==> config.mk <==
export PLATFORM = ihp-sg13g2
export DESIGN_NAME = mcl86_bus_responder
export DESIGN_NICKNAME = d
export VERILOG_FILES = /design/src/rtl/mcl86_bus_pkg.sv /design/src/rtl/mcl86_bus_addr_decode.sv /design/src/rtl/mcl86_bus_responder.sv
export SDC_FILE = /design/constraint.sdc
export NUM_CORES = 1
export LEC_CHECK = 0
export BUFFER_PORTS_ARGS = -buffer_cell sg13g2_buf_2
export CORE_MARGIN = 35
export CORE_UTILIZATION = 46
export CTS_BUF_LIST = sg13g2_buf_2 sg13g2_buf_4 sg13g2_buf_8
export DETAILED_ROUTE_END_ITERATION = 12
export HOLD_SLACK_MARGIN = 0.06
export PLACE_DENSITY_LB_ADDON = 0.1
export SLEW_MARGIN = 10
export SYNTH_ARGS = -nofsm -noshare
export SYNTH_HDL_FRONTEND = slang
export SYNTH_SLANG_ARGS = --single-unit
==> constraint.sdc <==
create_clock -name CORE_CLK_INT -period 1.5 [get_ports CORE_CLK_INT]
set_input_delay 0.375 -clock CORE_CLK_INT [delete_from_list [all_inputs] [get_ports CORE_CLK_INT]]
set_output_delay 0.375 -clock CORE_CLK_INT [all_outputs]
set_load 0.05 [all_outputs]
==> src/rtl/mcl86_bus_pkg.sv <==
// Shared types and defaults for the minimum-mode 8088 bus responder.
package mcl86_bus_pkg;

    typedef enum logic [2:0] {
        ST_IDLE,
        ST_ARMED,
        ST_RD_REQ,
        ST_WR_REQ,
        ST_INTA,
        ST_DRIVE,
        ST_HOLD
    } bus_state_t;

    localparam logic STROBE_ACTIVE = 1'b0;
    localparam logic IOM_IO        = 1'b1;

    localparam logic [19:0] DEF_MEM_BASE    = 20'h00000;
    localparam logic [19:0] DEF_MEM_MASK    = 20'hF0000;
    localparam logic [15:0] DEF_IO_BASE     = 16'h0300;
    localparam logic [15:0] DEF_IO_MASK     = 16'hFFF0;
    localparam int unsigned DEF_WAIT_STATES = 2;
    localparam bit          DEF_INTA_EN     = 1'b1;

    function automatic logic [19:0] io_zext(input logic [15:0] a);
        return {4'h0, a};
    endfunction

endpackage

==> src/rtl/mcl86_bus_addr_decode.sv <==
// Window compare on the latched bus address: I/O cycles look at A[15:0] only.
module mcl86_bus_addr_decode
    import mcl86_bus_pkg::*;
#(
    parameter logic [19:0] MEM_BASE = DEF_MEM_BASE,
    parameter logic [19:0] MEM_MASK = DEF_MEM_MASK,
    parameter logic [15:0] IO_BASE  = DEF_IO_BASE,
    parameter logic [15:0] IO_MASK  = DEF_IO_MASK
) (
    input  logic [19:0] i_addr,
    input  logic        i_iom,
    output logic        o_hit
);

    assign o_hit = (i_iom == IOM_IO) ? ((i_addr[15:0] & IO_MASK) == IO_BASE)
                                     : ((i_addr & MEM_MASK) == MEM_BASE);

endmodule

==> src/rtl/mcl86_bus_responder.sv <==
// Far-end 8088 bus target: decodes one memory and one I/O window, turns CPU
// strobes into req/ack backing-store transactions and paces the CPU with READY.
module mcl86_bus_responder
    import mcl86_bus_pkg::*;
#(
    parameter logic [19:0] MEM_BASE    = DEF_MEM_BASE,
    parameter logic [19:0] MEM_MASK    = DEF_MEM_MASK,
    parameter logic [15:0] IO_BASE     = DEF_IO_BASE,
    parameter logic [15:0] IO_MASK     = DEF_IO_MASK,
    parameter int unsigned WAIT_STATES = DEF_WAIT_STATES,
    parameter bit          INTA_EN     = DEF_INTA_EN
) (
    input  logic        CORE_CLK_INT,
    input  logic        RESET_INT,
    input  logic        ALE,
    input  logic        RD_n,
    input  logic        WR_n,
    input  logic        IOM,
    input  logic        INTA_n,
    input  logic [19:0] AD_OUT,
    output logic [7:0]  AD_IN,
    output logic        AD_IN_OE,
    output logic        READY_OUT,
    output logic        SEL,
    output logic        MEM_REQ,
    output logic        MEM_WE,
    output logic        MEM_IO,
    output logic [19:0] MEM_ADDR,
    output logic [7:0]  MEM_WDATA,
    input  logic        MEM_ACK,
    input  logic [7:0]  MEM_RDATA,
    input  logic [7:0]  INT_VECTOR
);

    localparam logic [3:0] WS = 4'(WAIT_STATES);

    bus_state_t  r_state, w_state_nxt;
    logic [19:0] r_addr;
    logic        r_iom;
    logic        r_ale_q, r_inta_q;
    logic [3:0]  r_cnt;
    logic        r_toggle, w_toggle_nxt;
    logic        r_abort, w_abort_nxt;
    logic        r_ready, w_ready_nxt;
    logic        r_sel, w_sel_nxt;
    logic        r_req, w_req_nxt;
    logic        r_we, w_we_nxt;
    logic        r_io, w_io_nxt;
    logic        r_oe, w_oe_nxt;
    logic [19:0] r_mem_addr, w_addr_nxt;
    logic [7:0]  r_adin, w_adin_nxt;
    logic [7:0]  r_wdata, w_wdata_nxt;

    logic w_hit, w_ale_fall, w_inta_fall, w_rd, w_wr, w_wait_ok;

    assign w_ale_fall  = r_ale_q & ~ALE;
    assign w_inta_fall = r_inta_q & ~INTA_n;
    assign w_rd        = (RD_n == STROBE_ACTIVE);
    assign w_wr        = (WR_n == STROBE_ACTIVE);
    assign w_wait_ok   = (r_cnt >= WS);

    mcl86_bus_addr_decode #(
        .MEM_BASE (MEM_BASE),
        .MEM_MASK (MEM_MASK),
        .IO_BASE  (IO_BASE),
        .IO_MASK  (IO_MASK)
    ) u_decode (
        .i_addr (r_addr),
        .i_iom  (r_iom),
        .o_hit  (w_hit)
    );

    // Address latch is transparent-per-cycle while ALE is high; last value before the fall wins.
    always_ff @(posedge CORE_CLK_INT) begin
        if (ALE) begin
            r_addr <= AD_OUT;
            r_iom  <= IOM;
        end
    end

    always_ff @(posedge CORE_CLK_INT) begin
        if (RESET_INT) begin
            r_state    <= ST_IDLE;
            r_ale_q    <= 1'b0;
            r_inta_q   <= 1'b1;
            r_cnt      <= 4'd0;
            r_toggle   <= 1'b0;
            r_abort    <= 1'b0;
            r_ready    <= 1'b1;
            r_sel      <= 1'b0;
            r_req      <= 1'b0;
            r_we       <= 1'b0;
            r_io       <= 1'b0;
            r_oe       <= 1'b0;
            r_mem_addr <= 20'h0;
            r_adin     <= 8'h0;
            r_wdata    <= 8'h0;
        end else begin
            r_state    <= w_state_nxt;
            r_ale_q    <= ALE;
            r_inta_q   <= INTA_n;
            if (w_ale_fall || w_inta_fall)
                r_cnt <= 4'd0;
            else if (r_cnt != 4'hF)
                r_cnt <= r_cnt + 4'd1;
            r_toggle   <= w_toggle_nxt;
            r_abort    <= w_abort_nxt;
            r_ready    <= w_ready_nxt;
            r_sel      <= w_sel_nxt;
            r_req      <= w_req_nxt;
            r_we       <= w_we_nxt;
            r_io       <= w_io_nxt;
            r_oe       <= w_oe_nxt;
            r_mem_addr <= w_addr_nxt;
            r_adin     <= w_adin_nxt;
            r_wdata    <= w_wdata_nxt;
        end
    end

    always_comb begin
        w_state_nxt  = r_state;
        w_toggle_nxt = r_toggle;
        w_abort_nxt  = r_abort;
        w_ready_nxt  = r_ready;
        w_sel_nxt    = r_sel;
        w_req_nxt    = r_req;
        w_we_nxt     = r_we;
        w_io_nxt     = r_io;
        w_oe_nxt     = r_oe;
        w_addr_nxt   = r_mem_addr;
        w_adin_nxt   = r_adin;
        w_wdata_nxt  = r_wdata;
        case (r_state)
            ST_IDLE: begin
                if (w_ale_fall && w_hit) begin
                    w_state_nxt = ST_ARMED;
                    w_sel_nxt   = 1'b1;
                    w_ready_nxt = 1'b0;
                    w_io_nxt    = r_iom;
                    w_addr_nxt  = (r_iom == IOM_IO) ? io_zext(r_addr[15:0]) : r_addr;
                end else if (w_inta_fall) begin
                    w_toggle_nxt = ~r_toggle;
                    if (r_toggle && INTA_EN) begin
                        w_state_nxt = ST_INTA;
                        w_sel_nxt   = 1'b1;
                        w_ready_nxt = 1'b0;
                    end
                end
            end
            ST_ARMED: begin
                if (w_rd && w_wr) begin
                    w_state_nxt = ST_HOLD;
                    w_ready_nxt = 1'b1;
                end else if (w_rd) begin
                    w_state_nxt = ST_RD_REQ;
                    w_req_nxt   = 1'b1;
                    w_we_nxt    = 1'b0;
                end else if (w_wr) begin
                    w_state_nxt = ST_WR_REQ;
                    w_req_nxt   = 1'b1;
                    w_we_nxt    = 1'b1;
                    w_wdata_nxt = AD_OUT[7:0];
                end
            end
            ST_RD_REQ, ST_WR_REQ: begin
                // A strobe released before the ack aborts: finish the handshake, drop the data.
                if (MEM_ACK) begin
                    w_req_nxt = 1'b0;
                    w_we_nxt  = 1'b0;
                    if (r_abort || (r_state == ST_RD_REQ ? !w_rd : !w_wr)) begin
                        w_state_nxt = ST_IDLE;
                        w_sel_nxt   = 1'b0;
                        w_ready_nxt = 1'b1;
                        w_abort_nxt = 1'b0;
                    end else if (r_state == ST_RD_REQ) begin
                        w_state_nxt = ST_DRIVE;
                        w_adin_nxt  = MEM_RDATA;
                        w_oe_nxt    = 1'b1;
                        w_ready_nxt = w_wait_ok;
                    end else begin
                        w_state_nxt = ST_HOLD;
                        w_ready_nxt = w_wait_ok;
                    end
                end else if (r_state == ST_RD_REQ ? !w_rd : !w_wr) begin
                    w_abort_nxt = 1'b1;
                    w_ready_nxt = 1'b1;
                end
            end
            ST_INTA: begin
                w_adin_nxt  = INT_VECTOR;
                w_oe_nxt    = 1'b1;
                w_ready_nxt = w_wait_ok;
                if (INTA_n) begin
                    w_state_nxt = ST_IDLE;
                    w_oe_nxt    = 1'b0;
                    w_sel_nxt   = 1'b0;
                    w_ready_nxt = 1'b1;
                end
            end
            ST_DRIVE: begin
                w_ready_nxt = r_ready | w_wait_ok;
                if (!w_rd) begin
                    w_state_nxt = ST_IDLE;
                    w_oe_nxt    = 1'b0;
                    w_sel_nxt   = 1'b0;
                    w_ready_nxt = 1'b1;
                end
            end
            ST_HOLD: begin
                w_ready_nxt = r_ready | w_wait_ok;
                if (!w_wr) begin
                    w_state_nxt = ST_IDLE;
                    w_sel_nxt   = 1'b0;
                    w_ready_nxt = 1'b1;
                end
            end
            default: w_state_nxt = ST_IDLE;
        endcase
    end

    assign AD_IN     = r_adin;
    assign AD_IN_OE  = r_oe;
    assign READY_OUT = r_ready;
    assign SEL       = r_sel;
    assign MEM_REQ   = r_req;
    assign MEM_WE    = r_we;
    assign MEM_IO    = r_io;
    assign MEM_ADDR  = r_mem_addr;
    assign MEM_WDATA = r_wdata;

endmodule
==> run metrics, run 1 <==
run status complete, but fails checks; violated checks max-fanout violations; cell taking the most area after synthesis dfrbpq_1; Gate Count Post-Synth 357; vias 2926; chip height 188 um; crit share post-route 0.880; vias per cell 5.27; Post-synth top cells dfrbpq_1 (74), nand2_1 (49), a21oi_1 (32), nor2_1 (32), o21ai_1 (23); Starting Density 0.481; port buffer count 85; core box area 0.0133 mm2; Reg area approximately 0.0036 mm2; vias in the first global route 3128; mux cell area share after synthesis 0.0622; Worst Tran Pin Value 0.244 ns; die area 0.0354 mm2; Avg Synthesized Cell Area between 15 and 20 um2; Synth top area share 0.565; Crit path required time 1.72 ns; # Taps 0; Core Rows 30; pin count of the biggest net entering global routing 17; Clock Latency Late Sink about 0.33 ns; Fmax 757 MHz; xor/xnor cell area share of the yosys netlist 0.00452; Worst Setup Start Kind flip-flop; Worst EP arrival 1.54 ns; Max-slew headroom 0.903; RSZ-0062 raised after global routing false; largest family of logic cells by synthesized area simple AND/OR/NAND/NOR gates; min-delay worst type in2reg; htree depth 4; cell with the most instances after synthesis dfrbpq_1; first-pass GRT wire length approximately 21000 um; share of layout cells above drive strength 1 0.231; Nets 595; critical path endpoint category flip-flop; unique cell type count in the Yosys netlist 31; placed cell areas 0.00776 mm2; hpwl dp ~11000 um; Synth Flop Type dfrbpq_1; routed wire length 13600 um; io pins 86; setup TNS 0 ns; Area Overhead vs Synth 27.7%; antenna cells 0; filler instances 736; slowest stage delay, CP 0.20 ns; Tmin final between 1 and 1.5 ns; TritonCTS clock tree built; Peak VDD IR 6680 uV; top cells by area, synth dfrbpq_1 (57%), mux2_1 (6.2%), nand2_1 (5.5%); GP Congestion between 0.5 and 0.6; Final Hold Viols 0; drt initial violations 150; post-synthesis register bit count 74; Compound-Gate Fraction of Synth Area 0.111; initial antenna violation count 0; Pleak between 300 and 400 nW; Sink Count 74; max_cap viols 0; Root Driver buf_4; GRT overflow 0; clock skew around 0.0037 ns; Yosys Warn Count 1; Multi-input gate area 0.00253 mm2; total power 4.90 mW; post-synthesis simple-gate area fraction 0.215; CP max stage cell dfrbpq_1; die width 188 um; iteration count of the initial detailed-routing pass 4; sequential-to-total area share from yosys stat 0.565; design area 0.00819 mm2; cell chain of the critical path nor4_1 > nand3_1 > o21ai_1 > nor2b_2 > buf_1 > nor2_1 > and2_1; PwrDens 598 mW/mm2; max-fanout violation count 1; WL per Instance 24.6 um; Slew Limit Fails 0; # setup viols final 0; post-route antenna net violation count 0; clk buf depth 2; gr usage total 0.0520; critical path class reg2reg; Num CTS Buffers 17; Worst-path clk slew approximately 0.030 ns; worst-path fanout max 7; DRC 0; Synth Cell Area about 0.0064 mm2
-- registers in the layout, summed over array words and instances, names as in the netlist --
register and cells:
r_iom 1, MEM_ADDR 20, MEM_WDATA 8, MEM_IO 1, r_inta_q 1, r_abort 1, AD_IN 8, r_addr 20
AD_IN_OE 1, MEM_REQ 1, SEL 1, MEM_WE 1, r_ale_q 1, r_toggle 1, r_state 3, r_cnt 4
READY_OUT 1
-- per-stage QoR --
| step | utilization | std cells | hold WS (ns) | setup slack [ns] |
|---|---|---|---|---|
| 3_5_place_dp | 0.582 | 532 | 0.265 | 0.0490 |
| 4_1_cts | 0.613 | 555 | 0.208 | 0.127 |
| 3_3_place_gp | 0.582 | 532 | 0.266 | 0.0906 |
| 5_1_grt | 0.614 | 555 | 0.197 | 0.0364 |
| 6_report | 0.614 | 555 | 0.221 | 0.180 |
| 2_1_floorplan | - | 430 | 0.277 | 0.145 |
-- worst max-delay path, delay by kind of cell, from the launching register on --
kind / cells / cell delay (ns)
AOI/OAI and AO/OA: 1 / 0.14
and+or+nand+nor: 5 / 0.69
buffers and inverters: 1 / 0.17
DFF: 1 / 0.20
-- power breakdown --
part / switching, mW / internal [mW] / total [mW]
clock network: 0.524 / 0.815 / 1.34
logic: 0.398 / 0.232 / 0.630
registers: 0.0689 / 2.86 / 2.93
-- layout by cell type, fill, tap and decap left out, types with 10 or more instances in the layout --
cell	synthesis	final
a21oi_2	11	11
a21oi_1	32	32
nand2_1	49	49
nand2_2	10	10
dfrbpq_1	74	74
buf_8	2	16
mux2_1	22	22
buf_1	9	33
o21ai_1	23	23
nor3_1	19	19
inv_1	8	14
nor2_1	32	32
buf_2	5	87
tiehi	1	74
-- metal layers --
metal / wire (um) / GRT usage / vias to the layer above
Metal2: 7360 / 0.125 / 1292
Metal1: - / - / 1591
Metal5: 8 / 0 / -
Metal3: 6120 / 0.0865 / 41
Metal4: 149 / 0 / 2
-- worst paths after layout --
path                              from  cells past startpoint  slack (ns)                   endpoint
max                r_addr[4]$_DFFE_PP_                      7        0.18  MEM_ADDR[18]$_SDFFE_PP0P_
max reg2reg        r_addr[4]$_DFFE_PP_                      7        0.18  MEM_ADDR[18]$_SDFFE_PP0P_
min reg2reg  MEM_ADDR[19]$_SDFFE_PP0P_                      1        0.27  MEM_ADDR[19]$_SDFFE_PP0P_
min                          AD_OUT[4]                      3        0.22  MEM_WDATA[4]$_SDFFE_PP0P_
-- timing repair --
action                                 CTS  global route
setup endpoints to repair                0             8
resized for setup                        0             1
setup buffers                            0             0
hold buffers                             0             0
endpoints found under the hold margin    0             0
-- cell type report --
class                           count  share of cell area
Multi-Input combinational cell    256               0.309
Clock buffer                       17              0.0478
Inverter                            8             0.00532
Sequential cell                    74               0.443
Tie cell                           74              0.0656
Timing Repair Buffer              120               0.126
Clock inverter                      6             0.00399
-- cell families (layout without fill, tap and decap cells) --
kind of cell,Yosys count,count (layout)
buffers and inverters,26,151
AOI/OAI and AO/OA,70,70
muxes,22,22
and+or+nand+nor,162,162
DFF,74,74
xor gates and xnor gates,2,2
other,1,74
Note: power is estimated with default switching activity, not from simulation.
==> inputs of run 2 (changes only) <==
- CELL_PAD_IN_SITES_DETAIL_PLACEMENT: not set -> 0
- CELL_PAD_IN_SITES_GLOBAL_PLACEMENT: not set -> 1
- CORE_UTILIZATION: 46 -> 44
==> run metrics, run 2 (synthesized netlist as in run 1, its figures left out) <==
hpwl dp 11200 um (+0.86%); GRT overflow 0 (unchanged); hold buffers post-CTS 0 (unchanged); Peak VDD IR 8500 uV (+27%); most common cell after layout, fill and taps aside buf_2; port buffer count 85 (unchanged); Hold Crit Depth 3 (unchanged); chip height 191 um (+1.4%); critical path endpoint category flip-flop; # Taps 0 (unchanged); vias per cell 5.23 (-0.79%); initial antenna violation count 0 (unchanged); Placement Setup Slack 0.0669 ns (+0.0179 ns); Worst-path clk slew 0.03 ns (about the same); clock skew 0.00429 ns (+0.000571 ns); Tmin final 1.35 ns (+0.0298 ns); Final Hold Viols 0 (unchanged); PwrDens 600 mW/mm2 (+0.44%); Root Driver buf_4; Nets 591 (-0.67%); Resized cells post-CTS 0 (unchanged); most frequent cells in the layout buf_2 (89), dfrbpq_1 (74), tiehi (74); Routed Metal4 length 127 um (-15%); post-route antenna net violation count 0 (unchanged); die area 0.0364 mm2 (+2.8%); Starting Density 0.454 (-0.0266); highest routed layer Metal5; placed cell areas 0.00774 mm2 (-0.26%); htree depth 4 (unchanged); Worst Tran Pin Value 0.247 ns (+0.00345 ns); design area 0.00817 mm2 (-0.22%); Pleak 415 nW (+16%); setup TNS 0 ns (unchanged); gr usage total 0.0523 (+0.000340); Crit path required time 1.71 ns (about the same); Num CTS Buffers 17 (unchanged); first-pass GRT wire length 21300 um (+2.2%); vias 2882 (-1.5%); clk buf depth 2 (unchanged); TritonCTS clock tree built; crit share post-route 0.900 (+0.0199); iteration count of the initial detailed-routing pass 4 (unchanged); Core Rows 31 (+3.3%); postcts setup bufs 0 (unchanged); routed wire length 13900 um (+2.0%); Worst EP arrival 1.56 ns (+0.02 ns); filler instances 770 (+4.6%); Worst Setup Start Kind flip-flop; antenna cells 0 (unchanged); max-fanout violation count 1 (unchanged); DRC 0 (unchanged); routed wl Metal3 6110 um (about the same); vias in the first global route 3055 (-2.3%); Clock Latency Late Sink 0.33 ns (about the same); run status complete, but fails checks; Sink Count 74 (unchanged); GP Congestion 0.518 (-1.3%); drt initial violations 124 (-17%); io pins 86 (unchanged); pin count of the biggest net entering global routing 17 (unchanged); Slew Limit Fails 0 (unchanged); RSZ-0062 raised after global routing false; Fmax 741 MHz (-2.2%); WL per Instance 25.2 um (+2.7%); r2r worst-path depth 8 (+1); die width 191 um (+1.4%); worst-path fanout max 7 (unchanged); worst reg2reg setup slack 0.15 ns (-0.03 ns); core box area 0.0141 mm2 (+5.9%); Metal2 wire length 7650 um (+3.8%); Area Overhead vs Synth 27.4%; violated checks max-fanout violations; critical path class reg2reg; Max-slew headroom 0.901 (-0.00138); worst setup margin 0.150 ns (-0.0298 ns); min-delay worst type in2reg; # setup viols final 0 (unchanged); share of layout cells above drive strength 1 0.238 (+0.00712); max_cap viols 0 (unchanged)
## run 2: changes by cell type in the layout (fill, tap and decap cells not counted), sizes merged
cell,delta
buf,-4
## run 2: cell type report
class / count / area (um2) / area share
sequential: 74 / 3630 / 0.444
multi-input combinational: 256 / 2530 / 0.310
timing repair buffer: 116 / 1010 / 0.124
tie: 74 / 537 / 0.0657
clock buffer: 17 / 392 / 0.0479
inverter: 8 / 43.5 / 0.00533
clock inverter: 6 / 32.7 / 0.00400
## run 2: final timing paths
check	startpoint	end
setup reg to reg	r_iom$_DFFE_PP_	MEM_ADDR[13]$_SDFFE_PP0P_
hold reg to reg	MEM_ADDR[18]$_SDFFE_PP0P_	MEM_ADDR[18]$_SDFFE_PP0P_
hold / removal	AD_OUT[2]	MEM_WDATA[2]$_SDFFE_PP0P_
setup / recovery	r_iom$_DFFE_PP_	MEM_ADDR[13]$_SDFFE_PP0P_
## run 2: report_power, final
part	internal (mW)	switching, mW	total [mW]
Clock	0.815	0.535	1.35
Combinational	0.229	0.398	0.627
Sequential	2.86	0.0711	2.93
Total	3.90	1.00	4.91
## run 2: routing by layer
layer   global-route usage  vias up
Metal1                   -     1580
Metal2               0.130     1267
Metal3              0.0844       33
Metal4                   0        2
Metal5                   0        -
## run 2: critical path, stage by stage (launching register included)
cell      delay, ns
dfrbpq_1       0.21
nor4_1         0.23
nand3b_1       0.19
o21ai_1        0.08
buf_1          0.12
nand2b_1       0.09
buf_1          0.16
nand2_1        0.08
a21oi_2        0.05
## run 2: through the flow
stage | hold slack [ns] | instances | util | power (mW)
after floorplan | 0.277 | 430 | - | 3.37
after global routing | 0.198 | 551 | 0.579 | 5.09
after detailed placement | 0.265 | 528 | 0.548 | 3.59
after global placement | 0.264 | 528 | 0.548 | 3.58
final | 0.222 | 551 | 0.579 | 4.91
after CTS | 0.210 | 551 | 0.578 | 4.94
==> inputs of run 3 (changes only) <==
- ABC_AREA: not set -> 1
==> run metrics, run 3 <==
run status complete, but fails checks; violated checks max-fanout violations; PwrDens 685 mW/mm2 (+14%); Crit path required time 1.71 ns (about the same); Routed Metal4 length 40 um (-69%); initial antenna violation count 0 (unchanged); sequential-to-total area share from yosys stat 0.572 (+0.00729); setup TNS 0 ns (unchanged); Critical path origin r_state[2]$_SDFFE_PP0P_; Core Rows 31 (unchanged); hold slack final 0.206 ns (-0.0153 ns); Metal2 wire length 6680 um (-13%); postcts setup bufs 0 (unchanged); unique cell type count in the Yosys netlist 28 (-9.7%); Avg Synthesized Cell Area 16.5 um2 (-8.0%); Gate power share 0.203 (+0.075); most common cell after layout, fill and taps aside buf_2; GRT overflow 0 (unchanged); cell taking the most area after synthesis dfrbpq_1; TritonCTS clock tree built; Resized cells post-CTS 0 (unchanged); post-route antenna net violation count 0 (unchanged); Gate Count Post-Synth 383 (+7.3%); Worst Setup Start Kind flip-flop; Pleak 406 nW (-2.3%); sw power 1.39 mW (+38%); core box area 0.0140 mm2 (-0.80%); Synth Flop Type dfrbpq_1; DRC 0 (unchanged); iteration count of the initial detailed-routing pass 4 (unchanged); Clock Latency Late Sink 0.33 ns (about the same); Placed Instances 552 (+4.5%); Pint 4.17 mW (+6.8%); Post-synth top cells dfrbpq_1 (74), inv_1 (55), a21oi_1 (50); Area Overhead vs Synth 28.0%; FF-to-FF End AD_IN[4]$_SDFFE_PP0P_; vias per cell 4.84 (-7.5%); max-fanout violation count 1 (unchanged); worst hold start AD_OUT[15]; hpwl dp 10800 um (-3.6%); Sw Ratio 0.250 (+0.0449); cell with the most instances after synthesis dfrbpq_1; Num CTS Buffers 17 (unchanged); Max-slew headroom 0.904 (+0.00269); Peak VDD IR 9200 uV (+8.2%); htree depth 4 (unchanged); Yosys Warn Count 1 (unchanged); port buffer count 85 (unchanged); drt initial violations 108 (-13%); io pins 86 (unchanged); WL per Instance 22.8 um (-9.6%); worst reg2reg setup slack 0.14 ns (about the same); top cells by area, synth dfrbpq_1 (57%), a21oi_1 (7.2%), o21ai_1 (6.6%); clk buf depth 2 (unchanged); Root Driver buf_4; Hold Crit Endpoint r_addr[15]$_DFFE_PP_; share of layout cells above drive strength 1 0.210 (-0.0273); Starting Density 0.452 (-0.00218); Sink Count 74 (unchanged); min-delay worst type in2reg; gr usage total 0.0501 (-0.00229); crit share post-route 0.909 (+0.00840); max_cap viols 0 (unchanged); Non-Filler Instances 575 (+4.4%); r2r worst-path depth 12 (+4); # Taps 0 (unchanged); Synth top area share 0.572 (+0.00729); vias in the first global route 3024 (-1.0%); Worst Tran Pin Value 0.240 ns (-0.00676 ns); pin count of the biggest net entering global routing 17 (unchanged); # setup viols final 0 (unchanged); chip height 190 um (-0.40%); critical path endpoint category flip-flop; Synth Cell Area 0.00633 mm2 (-1.3%); first-pass GRT wire length 20200 um (-5.5%); antenna cells 0 (unchanged); hold buffers post-CTS 0 (unchanged); vias 2781 (-3.5%); die width 190 um (-0.40%); Nets 615 (+4.1%); worst-path fanout max 8 (+1); RR Startpoint r_state[2]$_SDFFE_PP0P_; GP Congestion 0.536 (+3.6%); highest routed layer Metal4; Fmax 734 MHz (-0.92%); Tmin final 1.36 ns (+0.0126 ns); critical path class reg2reg; routed wire length 13100 um (-5.6%); most frequent cells in the layout buf_2 (91), dfrbpq_1 (74), tiehi (74); clock skew 0.00366 ns (-0.000627 ns); share of total power in sequential cells 0.554 (-0.043); post-synthesis register bit count 74 (unchanged); Hold Crit Depth 3 (unchanged); filler instances 805 (+4.5%); Slew Limit Fails 0 (unchanged); Worst-path clk slew 0.03 ns (about the same); routed wl Metal3 6400 um (+4.7%); RSZ-0062 raised after global routing false; Final Hold Viols 0 (unchanged); die area 0.0361 mm2 (-0.81%); clock power share 0.243 (-0.032); Worst EP arrival 1.57 ns (about the same)
==> run 3: changes by cell type after synthesis, moves of 7 or more <==
cell      before  now
inv_1          8   55
o21ai_1       23   46
a21oi_1       32   50
nor3_1        19    6
nand2_1       49   39
a21oi_2       11    2
mux2_1        22   14
nand3_1        4   12
nand2b_1       9    2
==> run 3: metrics by stage <==
stage               area [um2]  setup WS (ns)   util  total power, mW
detailed placement        7680          0.136  0.548             4.23
CTS                       8100          0.152  0.579             5.60
global route              8100         0.0307  0.579             5.81
floorplan                 6860          0.371      -             3.94
global placement          7680          0.161  0.548             4.23
finish                    8100          0.137  0.579             5.55
==> run 3: worst max-delay path: stages, from the launching register on <==
cell and delay, ns:
dfrbpq_1 0.26, inv_8 0.05, nand2_2 0.09, nor2_2 0.09, inv_2 0.04, nand2_2 0.03
nand3_1 0.21, nand2_2 0.08, nand2_2 0.07, inv_4 0.04, buf_2 0.12, o21ai_1 0.09
a21oi_2 0.06
==> run 3: cells by family (layout without fill, tap and decap cells) <==
logic type / after synthesis / count (layout) / synth area share
other: 1 / 74 / 0.00115
XOR/XNOR: 1 / 1 / 0.00229
AO/OA/AOI/OAI: 101 / 101 / 0.148
multiplexers: 14 / 14 / 0.0401
buffers and inverters: 73 / 192 / 0.0785
AND/OR/NAND/NOR: 119 / 119 / 0.158
flip-flops: 74 / 74 / 0.572
==> run 3: final cells by class <==
| cell class | instances | area (um2) | share of cell area |
|---|---|---|---|
| clock inverters | 6 | 32.7 | 0.00403 |
| flip-flops and latches | 74 | 3630 | 0.447 |
| clock buffers | 17 | 392 | 0.0484 |
| multi-input cells | 235 | 2200 | 0.272 |
| repair buffers | 111 | 978 | 0.121 |
| tie cells | 74 | 537 | 0.0663 |
| inverters | 58 | 336 | 0.0414 |
==> run 3: worst max path at each step <==
stage                                           end  slack, ns  cells after the start
after detailed placement  MEM_WDATA[2]$_SDFFE_PP0P_       0.14                      7
after CTS                     AD_IN[4]$_SDFFE_PP0P_       0.15                     11
after global placement        AD_IN[4]$_SDFFE_PP0P_       0.16                     11
after global routing          AD_IN[4]$_SDFFE_PP0P_       0.03                     11
after floorplan             r_state[2]$_SDFFE_PP0P_       0.37                      9
final                         AD_IN[4]$_SDFFE_PP0P_       0.14                     12
==> run 3: power by group through the flow <==
stage               clock network (mW)  registers (mW)  logic [mW]
finish                            1.35            3.07        1.13
global route                      1.45            3.10        1.26
CTS                               1.38            3.08        1.14
detailed placement                   0            3.10        1.13
global placement                     0            3.10        1.13
floorplan                            0            3.30       0.644
==> run 3: per-layer routing <==
layer / vias to the layer above / track usage
Metal4: 0 / 0
Metal5: - / 0
Metal2: 1149 / 0.116
Metal3: 21 / 0.0874
Metal1: 1611 / -
